===== config.mk =====
export PLATFORM = ihp-sg13g2
export DESIGN_NAME = fifo_wr_packer_flat
export DESIGN_NICKNAME = d
export VERILOG_FILES = /design/src/rtl/fifo_wr_packer_if.sv /design/src/rtl/fifo_wr_packer.sv /design/src/flat_wrapper.sv
export SDC_FILE = /design/constraint.sdc
export NUM_CORES = 1
export LEC_CHECK = 0
export ABC_AREA = 1
export ABC_CLOCK_PERIOD_IN_PS = 3200
export BUFFER_PORTS_ARGS = -buffer_cell sg13g2_buf_2
export CORE_UTILIZATION = 56
export DETAILED_ROUTE_END_ITERATION = 7
export PLACE_DENSITY = 0.86
export RECOVER_POWER = 50
export SLEW_MARGIN = 10
export SYNTH_ARGS = -nofsm -noshare
export SYNTH_HDL_FRONTEND = slang
export SYNTH_SLANG_ARGS = --single-unit

===== constraint.sdc =====
create_clock -name wclk -period 3.2 [get_ports wclk]
set_clock_uncertainty 0.2 [all_clocks]
set_input_delay 0 -clock wclk [delete_from_list [all_inputs] [get_ports wclk]]
set_output_delay 0 -clock wclk [all_outputs]
set_load 0.05 [all_outputs]

===== src/rtl/fifo_wr_packer_if.sv =====
// Interface bundling the packer's request inputs and its FIFO write-side outputs.
// The master modport is the packer; the slave modport is whatever drives and observes it.
interface fifo_wr_packer_if #(
  parameter int DATA_WIDTH     = 8,
  parameter int ALU_WIDTH      = 16,
  parameter int DROP_CNT_WIDTH = 4
);
  logic [ALU_WIDTH-1:0]      alu_out;
  logic                      alu_valid;
  logic [DATA_WIDTH-1:0]     rd_data;
  logic                      rd_valid;
  logic                      wfull;
  logic [DATA_WIDTH-1:0]     wdata;
  logic                      winc;
  logic                      busy;
  logic [DROP_CNT_WIDTH-1:0] drop_cnt;

  modport master (
    input  alu_out, alu_valid, rd_data, rd_valid, wfull,
    output wdata, winc, busy, drop_cnt
  );

  modport slave (
    output alu_out, alu_valid, rd_data, rd_valid, wfull,
    input  wdata, winc, busy, drop_cnt
  );
endinterface


===== src/rtl/fifo_wr_packer.sv =====
// Serialises a 16-bit ALU result or an 8-bit register read into FIFO bytes, LSB first.
// Requests seen while a transfer is pending are dropped and counted (saturating).
module fifo_wr_packer #(
  parameter int DATA_WIDTH     = 8,
  parameter int ALU_WIDTH      = 16,
  parameter int DROP_CNT_WIDTH = 4
) (
  input  logic               wclk,
  input  logic               wrst_n,
  fifo_wr_packer_if.master   bus
);
  localparam int NBYTES = ALU_WIDTH / DATA_WIDTH;
  localparam int IDX_W  = $clog2(NBYTES + 1);

  typedef enum logic {
    IDLE = 1'b0,
    SEND = 1'b1
  } state_t;

  state_t                    r_state;
  state_t                    w_next_state;
  logic [ALU_WIDTH-1:0]      r_shift;
  logic [IDX_W-1:0]          r_idx;
  logic [IDX_W-1:0]          r_cnt;
  logic [DROP_CNT_WIDTH-1:0] r_drop_cnt;

  logic                      w_winc;
  logic                      w_last;
  logic                      w_accept_alu;
  logic                      w_accept_rd;
  logic [1:0]                w_drop_inc;
  logic [DROP_CNT_WIDTH:0]   w_drop_sum;

  // NOTE: every signal assigned in always_comb gets a default first, so no path leaves it unassigned and no latch is inferred.
  always_comb begin
    w_next_state = r_state;
    w_winc       = 1'b0;
    w_accept_alu = 1'b0;
    w_accept_rd  = 1'b0;
    w_drop_inc   = 2'd0;
    w_last       = (r_idx == r_cnt - IDX_W'(1));
    case (r_state)
      IDLE: begin
        if (bus.alu_valid) begin
          w_accept_alu = 1'b1;
          w_next_state = SEND;
          if (bus.rd_valid) w_drop_inc = 2'd1;
        end else if (bus.rd_valid) begin
          w_accept_rd  = 1'b1;
          w_next_state = SEND;
        end
      end
      SEND: begin
        w_winc     = !bus.wfull;
        // No back-to-back acceptance: the final SEND cycle still drops strobes.
        w_drop_inc = {1'b0, bus.alu_valid} + {1'b0, bus.rd_valid};
        if (w_winc && w_last) w_next_state = IDLE;
      end
      default: w_next_state = IDLE;
    endcase
  end

  assign w_drop_sum = {1'b0, r_drop_cnt} + (DROP_CNT_WIDTH+1)'(w_drop_inc);

  // NOTE: sequential state uses non-blocking assignments so every register samples pre-edge values.
  always_ff @(posedge wclk or negedge wrst_n) begin
    if (!wrst_n) r_state <= IDLE;
    else         r_state <= w_next_state;
  end

  always_ff @(posedge wclk or negedge wrst_n) begin
    if (!wrst_n) begin
      r_shift    <= '0;
      r_idx      <= '0;
      r_cnt      <= '0;
      r_drop_cnt <= '0;
    end else begin
      if (w_accept_alu) begin
        r_shift <= bus.alu_out;
        r_cnt   <= IDX_W'(NBYTES);
        r_idx   <= '0;
      end else if (w_accept_rd) begin
        r_shift <= ALU_WIDTH'(bus.rd_data);
        r_cnt   <= IDX_W'(1);
        r_idx   <= '0;
      end else if (w_winc && !w_last) begin
        r_shift <= r_shift >> DATA_WIDTH;
        r_idx   <= r_idx + IDX_W'(1);
      end

      if (w_drop_sum[DROP_CNT_WIDTH]) r_drop_cnt <= '1;
      else                            r_drop_cnt <= w_drop_sum[DROP_CNT_WIDTH-1:0];
    end
  end

  // winc is purely a function of state and wfull, so a reset drops it without waiting for a clock.
  assign bus.wdata    = r_shift[DATA_WIDTH-1:0];
  assign bus.winc     = w_winc;
  assign bus.busy     = (r_state == SEND);
  assign bus.drop_cnt = r_drop_cnt;
endmodule


===== src/flat_wrapper.sv =====
// flat-port wrapper written by rule: the top's interface ports become plain ports
module fifo_wr_packer_flat 
#(
  parameter int DATA_WIDTH     = 8,
  parameter int ALU_WIDTH      = 16,
  parameter int DROP_CNT_WIDTH = 4
)
  (wclk, wrst_n, bus_alu_out, bus_alu_valid, bus_rd_data, bus_rd_valid, bus_wfull, bus_wdata, bus_winc, bus_busy, bus_drop_cnt);
  fifo_wr_packer_if #(.DATA_WIDTH(DATA_WIDTH), .ALU_WIDTH(ALU_WIDTH), .DROP_CNT_WIDTH(DROP_CNT_WIDTH)) bus_i ();
  input  logic wclk;
  input  logic wrst_n;
  input wire logic [$bits(bus_i.alu_out)-1:0] bus_alu_out;
  input wire logic [$bits(bus_i.alu_valid)-1:0] bus_alu_valid;
  input wire logic [$bits(bus_i.rd_data)-1:0] bus_rd_data;
  input wire logic [$bits(bus_i.rd_valid)-1:0] bus_rd_valid;
  input wire logic [$bits(bus_i.wfull)-1:0] bus_wfull;
  output wire logic [$bits(bus_i.wdata)-1:0] bus_wdata;
  output wire logic [$bits(bus_i.winc)-1:0] bus_winc;
  output wire logic [$bits(bus_i.busy)-1:0] bus_busy;
  output wire logic [$bits(bus_i.drop_cnt)-1:0] bus_drop_cnt;
  assign bus_i.alu_out = bus_alu_out;
  assign bus_i.alu_valid = bus_alu_valid;
  assign bus_i.rd_data = bus_rd_data;
  assign bus_i.rd_valid = bus_rd_valid;
  assign bus_i.wfull = bus_wfull;
  assign bus_wdata = bus_i.wdata;
  assign bus_winc = bus_i.winc;
  assign bus_busy = bus_i.busy;
  assign bus_drop_cnt = bus_i.drop_cnt;
  fifo_wr_packer #(.DATA_WIDTH(DATA_WIDTH), .ALU_WIDTH(ALU_WIDTH), .DROP_CNT_WIDTH(DROP_CNT_WIDTH)) u_core (.wclk(wclk), .wrst_n(wrst_n), .bus(bus_i));
endmodule

# Yosys cells after proc, flatten, opt, wreduce, memory -nomap -nowiden
# Cells that the tools add are included.
# word_totals
reg_bits	25
inputBits	29
output_inout_bits	14
wordCells	38
# classes
n_addsub	4
n_eq_ne	1
n_mux	21
bitwise_logic	1
reduce_logical	6
# op_table
op	n
$mux 16	3
$mux 2	6
$mux 1	9
$add 4x2->5	1
$mux 4	1
$pmux 2 s2	1
$reduce_bool 3->1	1
$add 1x1->2	1
$add 2x1->2 const B	1
$eq 2x2->1	1
$logic_and 1x1->1	2
$logic_not 1->1	2
$pmux 1 s2	1
$reduce_bool 2->1	1
$sub 2x1->2 const B	1
$not 1->1	1

# Longest topological paths before layout
# Gate-level depths: netlist (run 1).
# logic_depth
depth_word	7
mapped_depth	9
ltp_nobuf	7

# Worst setup path before layout (run 1)
# OpenSTA, ideal clock, no wires.
# synth_timing
path_kind	register to register
startpoint	register u_core.r_state, in the netlist u_core.bus.busy
endpoint	register u_core.r_shift[3]
setup_time_ps	126
t_arrival_ps	1228
t_required_ps	2874
path_slack_ps	1646
stages_incl_launch_ff	8
path_cell_list	dfrbpq_1 -> inv_4 -> nor2_1 -> nand2_2 -> nand2_2 -> buf_8 -> nand2_2 -> o21ai_1
# synth_via
elab_chain_cells	3
word_cells_on_any_way	7
# synth_lines
element	line_no	source
start: declaration	fifo_wr_packer.sv:20	state_t r_state;
start signal: assignment	fifo_wr_packer.sv:68	else r_state <= w_next_state;
$mux 1	fifo_wr_packer.sv:42	case (r_state)
via bus_winc	flat_wrapper.sv:18	output wire logic [$bits(bus_i.winc)-1:0] bus_winc;
$logic_and 1x1->1	fifo_wr_packer.sv:86	end else if (w_winc && !w_last) begin
$reduce_bool 3->1 (no source line)	--	
end signal: assignment	fifo_wr_packer.sv:79	r_shift <= bus.alu_out;
end signal: assignment	fifo_wr_packer.sv:83	r_shift <= ALU_WIDTH'(bus.rd_data);
end signal: assignment	fifo_wr_packer.sv:87	r_shift <= r_shift >> DATA_WIDTH;
end: declaration	fifo_wr_packer.sv:22	logic [ALU_WIDTH-1:0] r_shift;
# The timed path passes the listed nets, and every way through them passes these cells.
# A chain may end at the register's enable or synchronous reset.

# Worst setup path after layout (run 1)
# layout_timing
startpoint	register u_core.r_state, in the netlist u_core.bus.busy
endpoint	register u_core.r_shift[0]
# layout_via
elab_chain_cells	3
word_cells_on_any_way	7
# layout_lines
element	line_no
$mux 1	fifo_wr_packer.sv:42
$mux 16 or $logic_and 1x1->1 (tied branches)	fifo_wr_packer.sv:82, fifo_wr_packer.sv:86
$mux 16 or $reduce_bool 3->1 (tied branches)	--
# Several ways; a longest one is shown, not always the timed one.

==> flow_metrics.env, run 1 <==
export IMPL_status="finished, final reports clean"
export IMPL_p_int_uw=877
export IMPL_final_cells=245
export IMPL_critPathSlowestCell="dlygate4sd3_1"
export IMPL_synth_fp_nets=197
export IMPL_report_final_slew_viol_count=0
export IMPL_cp_num_cells=9
export IMPL_ff2ff_path_depth=9
export IMPL_cp_top_family="buffers and inverters"
export IMPL_drc=0
export IMPL_switchingPower_uw=469
export IMPL_avgSynthCellArea_um2=14.7
export IMPL_start_util=0.583
export IMPL_final_cell_mix="buf_2, o21ai_1, dlygate4sd3_1"
export IMPL_wirelength_um=5600
export IMPL_cts_buffers=5
export IMPL_cts_buffer_depth=2
export IMPL_post_route_period_util=0.615
export IMPL_core_area_mm2=0.00423
export IMPL_ys_ff_latch=25
export IMPL_wl_metal2_um=2990
export IMPL_min_path_type="flip-flop to flip-flop"
export IMPL_die_y_um=101
export IMPL_yosys_warnings=1
export IMPL_crit_buf_inv=4
export IMPL_fmax_ghz=0.508
export IMPL_via_count=1349
export IMPL_vdd_drop_max_uv=5680
export IMPL_cp_end_kind="flip-flop"
export IMPL_diodes=0
export IMPL_worst_slew_pin_slew_ps=231
export IMPL_nets=273
export IMPL_final_common_cell="buf_2"
export IMPL_maxCapViolCount=0
export IMPL_p_sw_frac=0.349
export IMPL_holdPathStages=2
export IMPL_arrival_ps=1850
export IMPL_drv_fanout=0
export IMPL_route_top_layer_used="Metal4"
export IMPL_dr_pass1_iters=4
export IMPL_grt_overflow_total=0
export IMPL_rsz0062_at_grt="false"
export IMPL_crit_required_ps=3090
export IMPL_wl_metal4_um=612
export IMPL_io_pins=43
export IMPL_dp_hpwl_um=3740
export IMPL_cts_num_sinks=25
export IMPL_avgRoutedWirePerCell_um=22.9
export IMPL_grt_pass1_wl_um=9110
export IMPL_p_leak_uw=0.0875
export IMPL_htreeDepth=2
export IMPL_areaGrowthSynthToFinish_pct=33.2
export IMPL_route_metal3_wl_um=2000
export IMPL_cp_max_fo=8
export IMPL_relSlewSlack=0.908
export IMPL_n_tap_cell=0
export IMPL_syn_area_mm2=0.00246
export IMPL_critPathMaxStageDelay_ps=400
export IMPL_layout_drive_gt1_share=0.167
export IMPL_viasPerCell=5.51
export IMPL_first_iter_violations=106
export IMPL_clk_latency_ps=200
export IMPL_yosysUniqueCellTypes=21
export IMPL_portBuffers=42
export IMPL_pwr_share_comb=0.442
export IMPL_setup_tns_ps=0
export IMPL_cts_setup_buffers=0
export IMPL_postRouteAntennaNets=0
export IMPL_die_w_um=101
export IMPL_rows=17
export IMPL_setup_worst_path_start_class="flip-flop"
export IMPL_cellPowerDensity_mw_per_mm2=410
export IMPL_power_frac_seq=0.486
export IMPL_dp_cells=208
export IMPL_pwr_share_clk=0.072
export IMPL_finalSetupViolCount=0
export IMPL_grtUsageTotal=0.0801
export IMPL_period_needed_ps=1970
export IMPL_grt_max_degree=9
export IMPL_yosysSeqAreaShare=0.497
export IMPL_syn_inst=168
export IMPL_hold_violations=0
export IMPL_root_buffer="buf_2"
export IMPL_gp_congestion=0.552
export IMPL_dieArea_mm2=0.0103
export IMPL_grt_pass1_vias=1347
export IMPL_path_cells="inv_4 -> nand3_1 -> buf_1 -> buf_1 -> o21ai_1 -> a21oi_1 -> dlygate4sd3_1 -> nand2_1 -> o21ai_1"
export IMPL_path_class="flip-flop to flip-flop"
export IMPL_antenna_found_initial=0
export IMPL_path_clk_slew_ps=80
export IMPL_cts_tree="done"
worst min-delay path, stage by stage (launching register included):
cell      delay [ps]
dfrbpq_1         190
inv_1             30
o21ai_1           50
cells in the mapped netlist (all sizes together):
library cell	instances	area (µm²)
nor2b	4	36.3
xor2	2	29.0
nor3	1	9.07
a21o	2	25.4
o21ai	29	263
nand4	1	10.9
nand2	32	250
nand2b	1	9.07
dfrbpq	25	1220
a21oi	10	90.7
nor2	12	90.7
xnor2	5	72.6
buf	14	160
inv	25	147
nand3	5	45.4
stage by stage:
stage	hold slack [ps]	area, µm²	setup slack (ps)	total power, µW	utilization
after floorplan	-103	2460	1650	1070	-
after global placement	-31.5	2770	1760	1140	0.656
after detailed placement	-27.8	2770	1690	1160	0.656
after CTS	112	3310	1330	1340	0.783
after global routing	125	3280	1080	1430	0.777
final	109	3280	1230	1350	0.777
sequential cells by signal, indices dropped and copies added (netlist names):
| name | flops |
|---|---|
| u_core.r_shift | 16 |
| u_core.bus.drop_cnt | 4 |
| u_core.r_cnt | 2 |
| u_core.r_idx | 2 |
| u_core.bus.busy | 1 |
metal layers:
layer,vias to the layer above,track usage
Metal5,-,0
Metal2,572,0.226
Metal3,81,0.0991
Metal1,696,-
Metal4,0,0.0161
final cells by class:
cell class | instances | area, µm²
sequential | 25 | 1220
fill | 169 | 943
timing repair buffer | 83 | 916
clock inverter | 3 | 16.3
inverter | 25 | 147
multi-input combinational | 104 | 933
clock buffer | 5 | 45.4
cells by family after synthesis:
logic type,Yosys count,share of synthesized area
and+or+nand+nor,56,0.183
AOI/OAI and AO/OA,41,0.154
buffers and inverters,39,0.124
DFF,25,0.497
xor gates and xnor gates,7,0.0412
worst paths after layout:
check | startpoint | slack [ps] | to
worst max register to register | u_core.bus.busy$_DFF_PN0_ | 1230 | u_core.r_shift[0]$_DFFE_PN0P_
min in group asynchronous | wrst_n | 230 | u_core.r_shift[5]$_DFFE_PN0P_
worst min register to register | u_core.r_shift[5]$_DFFE_PN0P_ | 110 | u_core.r_shift[5]$_DFFE_PN0P_
worst min-delay path | u_core.r_shift[5]$_DFFE_PN0P_ | 110 | u_core.r_shift[5]$_DFFE_PN0P_
max in group asynchronous | wrst_n | 1990 | u_core.r_shift[1]$_DFFE_PN0P_
worst max-delay path | u_core.bus.busy$_DFF_PN0_ | 1230 | u_core.r_shift[0]$_DFFE_PN0P_
timing repair:
action / CTS / global route
resized for setup: 0 / 0
endpoints found under the hold margin: 29 / 0
hold buffers: 29 / 0
power groups by stage:
stage / combinational, µW / sequential [µW] / clock, µW
2_1_floorplan: 391 / 676 / 0
3_5_place_dp: 498 / 663 / 0
3_3_place_gp: 481 / 655 / 0
5_1_grt: 654 / 663 / 110
6_report: 595 / 654 / 96.9
4_1_cts: 588 / 654 / 99.0
Note: power is estimated with default switching activity, not from simulation.
==> inputs of run 2 (changes only) <==
Settings changed: ABC_CLOCK_PERIOD_IN_PS 3200 to 1620, CORE_UTILIZATION 56 to 47, PLACE_DENSITY 0.86 to 0.77.
Clock period 3.2 ns to 1.62 ns, I/O delays scaled along.
==> run 2 against run 1 <==
- first-iteration DRC count shrank 4.7%
- critical endpoint is now u_core.r_shift[5]$_DFFE_PN0P_
- die area is 12% higher
- setup slack got worse by 1100 ps
- largest cell class unchanged
- combinational power is 76% higher
- register-to-register slack got worse by 1100 ps
- routed wire length fell by 0.63%
- sequential cell count unchanged
- via count unchanged
- utilization down 9.6 points
- final cell count increased by 0.82%
- sequential power increased by 97%
==> flow_metrics.env, run 2 (same netlist as run 1, synthesis figures left out) <==
export IMPL_rrSetupSlack_ps=160
export IMPL_areaGrowthSynthToFinish_pct=35.3
export IMPL_grtUsageTotal=0.0703
export IMPL_path_cells="dlygate4sd3_1 -> buf_2 -> inv_1 -> nand3_1 -> buf_1 -> buf_1 -> nand2_1 -> o21ai_1 -> a21oi_1 -> nand2_2 -> o21ai_1"
export IMPL_p_leak_uw=0.125
export IMPL_status="finished, final reports clean"
export IMPL_gp_congestion=0.493
export IMPL_cp_startpoint="bus_alu_valid"
export IMPL_diodes=0
export IMPL_grt_pass1_wl_um=8590
export IMPL_cts_buffer_depth=2
export IMPL_portBuffers=42
export IMPL_grt_overflow_total=0
export IMPL_clk_latency_ps=200
export IMPL_report_final_slew_viol_count=0
export IMPL_rows=18
export IMPL_io_pins=43
export IMPL_finalSetupViolCount=0
export IMPL_wl_metal4_um=422
export IMPL_power_total_uw=2590
export IMPL_cp_end_kind="flip-flop"
export IMPL_cellPowerDensity_mw_per_mm2=777
export IMPL_start_util=0.503
export IMPL_dp_hpwl_um=3840
export IMPL_worst_slew_pin_slew_ps=237
export IMPL_root_buffer="buf_4"
export IMPL_multiInputGateArea_um2=933
export IMPL_hold_violations=0
export IMPL_fmax_ghz=0.678
export IMPL_final_cell_mix="dlygate4sd3_1, o21ai_1, buf_2"
export IMPL_layout_drive_gt1_share=0.166
export IMPL_n_tap_cell=0
export IMPL_dieArea_mm2=0.0115
export IMPL_maxCapViolCount=0
export IMPL_min_path_type="flip-flop to flip-flop"
export IMPL_critPathSlowestCell="dlygate4sd3_1"
export IMPL_largest_register_ffs=16
export IMPL_cts_num_sinks=25
export IMPL_final_common_cell="dlygate4sd3_1"
export IMPL_path_clk_slew_ps=40
export IMPL_setup_worst_path_start_class="input pin"
export IMPL_crit_end="u_core.r_shift[5]$_DFFE_PN0P_"
export IMPL_drc=0
export IMPL_route_metal3_wl_um=2020
export IMPL_cts_tree="done"
export IMPL_period_needed_ps=1480
export IMPL_crit_required_ps=1490
export IMPL_final_cells=247
export IMPL_wirelength_um=5560
export IMPL_path_class="input pin to flip-flop"
export IMPL_nets=275
export IMPL_cp_max_fo=8
export IMPL_drv_fanout=0
export IMPL_first_iter_violations=101
export IMPL_die_y_um=107
export IMPL_r2r_end="u_core.r_shift[5]$_DFFE_PN0P_"
export IMPL_grt_pass1_vias=1336
export IMPL_critPathMaxStageDelay_ps=360
export IMPL_r2r_start="u_core.bus.busy$_DFF_PN0_"
export IMPL_post_route_period_util=0.911
export IMPL_arrival_ps=1340
export IMPL_crit_buf_inv=5
export IMPL_relSlewSlack=0.905
export IMPL_cp_top_family="buffers and inverters"
export IMPL_rsz0062_at_grt="false"
export IMPL_grt_max_degree=9
export IMPL_cts_buffers=5
export IMPL_fillerInstances=232
export IMPL_vdd_drop_max_uv=5220
export IMPL_cts_resized=0
export IMPL_seqCellArea_mm2=0.00122
export IMPL_htreeDepth=2
export IMPL_top_register="u_core.r_shift"
export IMPL_die_w_um=107
export IMPL_core_area_mm2=0.00490
export IMPL_postRouteAntennaNets=0
export IMPL_viasPerCell=5.46
export IMPL_ff2ff_path_depth=9
export IMPL_wl_metal2_um=3120
export IMPL_holdWs_ps=99.7
export IMPL_cp_num_cells=11
export IMPL_setup_tns_ps=0
export IMPL_dr_pass1_iters=4
export IMPL_antenna_found_initial=0
export IMPL_avgRoutedWirePerCell_um=22.5
export IMPL_dp_cells=209
export IMPL_via_count=1349
-- run 2: cell types whose count changed in the layout (fill, tap and decap cells not counted), sizes merged --
cell	previous run	this run
buf	59	60
dlygate4sd3	29	30
-- run 2: worst register-to-register path, stage by stage, from the launching register on --
cell and delay [ps]:
dfrbpq_1 250, inv_4 40, nand3_1 140, buf_1 160, buf_1 160, nand2_1 60, o21ai_1 70, a21oi_1 130
nand2_2 70, o21ai_1 40
-- run 2: area by class of cell --
type	instances	share of cell area
Inverter	25	0.0441
Clock inverter	3	0.00490
Multi-Input combinational cell	104	0.280
Timing Repair Buffer	85	0.282
Clock buffer	5	0.0218
Sequential cell	25	0.367
-- run 2: worst min path at each step --
stage,slack [ps],cells after the start,start,end
finish,100,2,u_core.r_shift[5]$_DFFE_PN0P_,u_core.r_shift[5]$_DFFE_PN0P_
floorplan,-100,0,wrst_n,u_core.bus.busy$_DFF_PN0_
CTS,110,2,u_core.r_shift[5]$_DFFE_PN0P_,u_core.r_shift[5]$_DFFE_PN0P_
global route,120,2,u_core.r_shift[1]$_DFFE_PN0P_,u_core.r_shift[1]$_DFFE_PN0P_
detailed placement,-30,3,bus_alu_out[12],u_core.r_shift[12]$_DFFE_PN0P_
global placement,-30,3,bus_alu_out[12],u_core.r_shift[12]$_DFFE_PN0P_
-- run 2: metrics by stage --
stage	area, µm²	setup WS [ps]	utilization
final	3330	145	0.680
after detailed placement	2780	236	0.567
after CTS	3360	214	0.686
after floorplan	2460	65.5	-
after global placement	2780	290	0.567
after global routing	3330	36.2	0.680
-- run 2: power by group --
| part | internal (µW) | switching, µW | total [µW] |
|---|---|---|---|
| clock | 120 | 134 | 254 |
| combinational | 358 | 689 | 1050 |
| sequential | 1200 | 87.2 | 1290 |
-- run 2: routing by layer --
metal,up-vias,global-route usage,share of wire
Metal2,604,0.190,0.56
Metal5,-,0,0
Metal3,46,0.0938,0.36
Metal4,0,0.0106,0.076
Metal1,699,-,-
-- run 2: timing repair --
| action | 4_1_cts | 5_1_grt |
|---|---|---|
| hold endpoints to repair | 25 | 0 |
| hold buffers | 30 | 0 |
| setup buffers | 0 | 0 |
==> inputs of run 3 (changes only) <==
Settings changed: ABC_AREA 1 to not set, CORE_MARGIN set to 20.
==> run 3 against run 2 <==
- clock-buffer cell count did not move
- die area rose by 7.0%
- via count fell by 5.1%
- critical path type unchanged
==> flow_metrics.env, run 3 <==
export IMPL_status="finished, final reports clean"
export IMPL_min_path_type="input pin to flip-flop"
export IMPL_nets=237
export IMPL_arrival_ps=1460
export IMPL_relSlewSlack=0.907
export IMPL_final_cells=209
export IMPL_areaGrowthSynthToFinish_pct=37.1
export IMPL_gp_congestion=0.512
export IMPL_period_needed_ps=1590
export IMPL_via_count=1280
export IMPL_root_buffer="buf_4"
export IMPL_postRouteAntennaNets=0
export IMPL_die_y_um=111
export IMPL_avgSynthCellArea_um2=18.1
export IMPL_synth_fp_nets=160
export IMPL_cts_tree="done"
export IMPL_final_cell_mix="buf_2, dlygate4sd3_1, buf_1"
export IMPL_dp_cells=172
export IMPL_final_common_cell="buf_2"
export IMPL_viasPerCell=6.12
export IMPL_cts_buffers=5
export IMPL_post_route_period_util=0.981
export IMPL_finalSetupViolCount=0
export IMPL_yosysTopAreaCell="dfrbpq_1"
export IMPL_first_iter_violations=78
export IMPL_p_leak_uw=0.124
export IMPL_htreeDepth=2
export IMPL_die_w_um=111
export IMPL_cp_max_fo=8
export IMPL_syn_inst=131
export IMPL_crit_required_ps=1490
export IMPL_grt_pass1_wl_um=8300
export IMPL_grt_overflow_total=0
export IMPL_r2r_end="u_core.r_shift[6]$_DFFE_PN0P_"
export IMPL_yosysSeqAreaShare=0.515
export IMPL_syn_area_mm2=0.00238
export IMPL_path_clk_slew_ps=40
export IMPL_rrSetupSlack_ps=80
export IMPL_n_tap_cell=0
export IMPL_pre_cts_slack_ps=257
export IMPL_yosys_warnings=1
export IMPL_setup_worst_path_start_class="input pin"
export IMPL_holdPathStages=4
export IMPL_grtUsageTotal=0.0608
export IMPL_yosysTopAreaCellShare=0.515
export IMPL_dr_pass1_iters=4
export IMPL_diodes=0
export IMPL_cellPowerDensity_mw_per_mm2=748
export IMPL_drc=0
export IMPL_dp_hpwl_um=3980
export IMPL_fillerInstances=223
export IMPL_core_area_mm2=0.00480
export IMPL_cp_end_kind="flip-flop"
export IMPL_drv_fanout=0
export IMPL_portBuffers=42
export IMPL_antenna_found_initial=0
export IMPL_synth_area_leaders="dfrbpq_1, a22oi_1, mux2_2, a21o_1, o21ai_1"
export IMPL_clk_latency_ps=190
export IMPL_largest_register_ffs=16
export IMPL_ff2ff_path_depth=6
export IMPL_power_total_uw=2440
export IMPL_worst_slew_pin_slew_ps=234
export IMPL_grt_max_degree=9
export IMPL_vdd_drop_max_uv=3710
export IMPL_report_final_slew_viol_count=0
export IMPL_rows=18
export IMPL_rsz0062_at_grt="false"
export IMPL_cts_buffer_depth=2
export IMPL_wirelength_um=5410
export IMPL_worst_slack_ps=30.4
export IMPL_cts_num_sinks=25
export IMPL_maxCapViolCount=0
export IMPL_io_pins=43
export IMPL_yosysUniqueCellTypes=21
export IMPL_layout_drive_gt1_share=0.230
export IMPL_top_register="u_core.r_shift"
export IMPL_synth_main_ff_cell="dfrbpq_1"
export IMPL_hp_start="bus_rd_data[2]"
export IMPL_netlist_top_cells_count="dfrbpq_1, a22oi_1, buf_1, o21ai_1, a21o_1"
export IMPL_avgRoutedWirePerCell_um=25.9
export IMPL_dieArea_mm2=0.0123
export IMPL_fmax_ghz=0.629
export IMPL_ys_ff_latch=25
export IMPL_hold_path_end="u_core.r_shift[2]$_DFFE_PN0P_"
export IMPL_start_util=0.495
export IMPL_grt_pass1_vias=1252
export IMPL_yosysMostFrequentCell="dfrbpq_1"
export IMPL_path_class="input pin to flip-flop"
export IMPL_setup_tns_ps=0
export IMPL_hold_violations=0
export IMPL_r2r_start="u_core.bus.busy$_DFF_PN0_"
==> run 3: timing repair <==
item | CTS | global route
setup buffers | 0 | 0
resized for setup | 0 | 5
setup endpoints to repair | 0 | 2
endpoints found under the hold margin | 28 | 0
hold buffers | 29 | 0
==> run 3: final cells by class <==
class | instances | area, µm² | area share
sequential | 25 | 1230 | 0.376
timing repair buffer | 85 | 936 | 0.287
multi-input combinational | 85 | 974 | 0.299
clock inverter | 3 | 16.3 | 0.00501
inverter | 6 | 32.7 | 0.0100
clock buffer | 5 | 72.6 | 0.0223
==> run 3: layer usage <==
layer	wire, µm	track usage
Metal4	334	0
Metal2	3020	0.178
Metal5	0	0
Metal3	2050	0.0789
==> run 3: through the flow <==
stage	area, µm²	hold WS [ps]	util
2_1_floorplan	2380	-115	-
3_3_place_gp	2710	25.6	0.565
3_5_place_dp	2710	26.8	0.565
4_1_cts	3270	7.06	0.682
5_1_grt	3260	8.02	0.679
6_report	3260	12.1	0.679
==> run 3: worst max-delay path: stages <==
cell and delay (ps):
dlygate4sd3_1 360, buf_2 90, inv_1 70, buf_1 180, a22oi_1 130, o21ai_1 120
dlygate4sd3_1 410, mux2_2 110
==> run 3: worst max-delay path by stage <==
stage / slack [ps] / endpoint / start
floorplan: 90 / u_core.r_shift[4]$_DFFE_PN0P_ / u_core.bus.busy$_DFF_PN0_
global placement: 310 / u_core.r_shift[2]$_DFFE_PN0P_ / u_core.r_idx[1]$_DFFE_PN0P_
detailed placement: 260 / u_core.r_shift[3]$_DFFE_PN0P_ / u_core.r_idx[1]$_DFFE_PN0P_
CTS: 40 / u_core.r_shift[6]$_DFFE_PN0P_ / u_core.bus.busy$_DFF_PN0_
global route: 5 / u_core.r_shift[5]$_DFFE_PN0P_ / bus_alu_valid
finish: 30 / u_core.r_shift[6]$_DFFE_PN0P_ / bus_rd_valid
==> run 3: cell families (layout without fill, tap and decap cells) <==
family / after synthesis / count (layout) / share of synthesized area
compound gates: 44 / 44 / 0.199
xor+xnor: 3 / 3 / 0.0183
buf+inv: 21 / 99 / 0.0764
flops: 25 / 25 / 0.515
mux: 11 / 11 / 0.0893
simple gates: 27 / 27 / 0.102
==> run 3: power breakdown <==
part | switching, µW | total, µW | internal [µW]
clock network | 132 | 252 | 120
registers | 107 | 1240 | 1140
logic | 486 | 943 | 457
total | 725 | 2440 | 1710
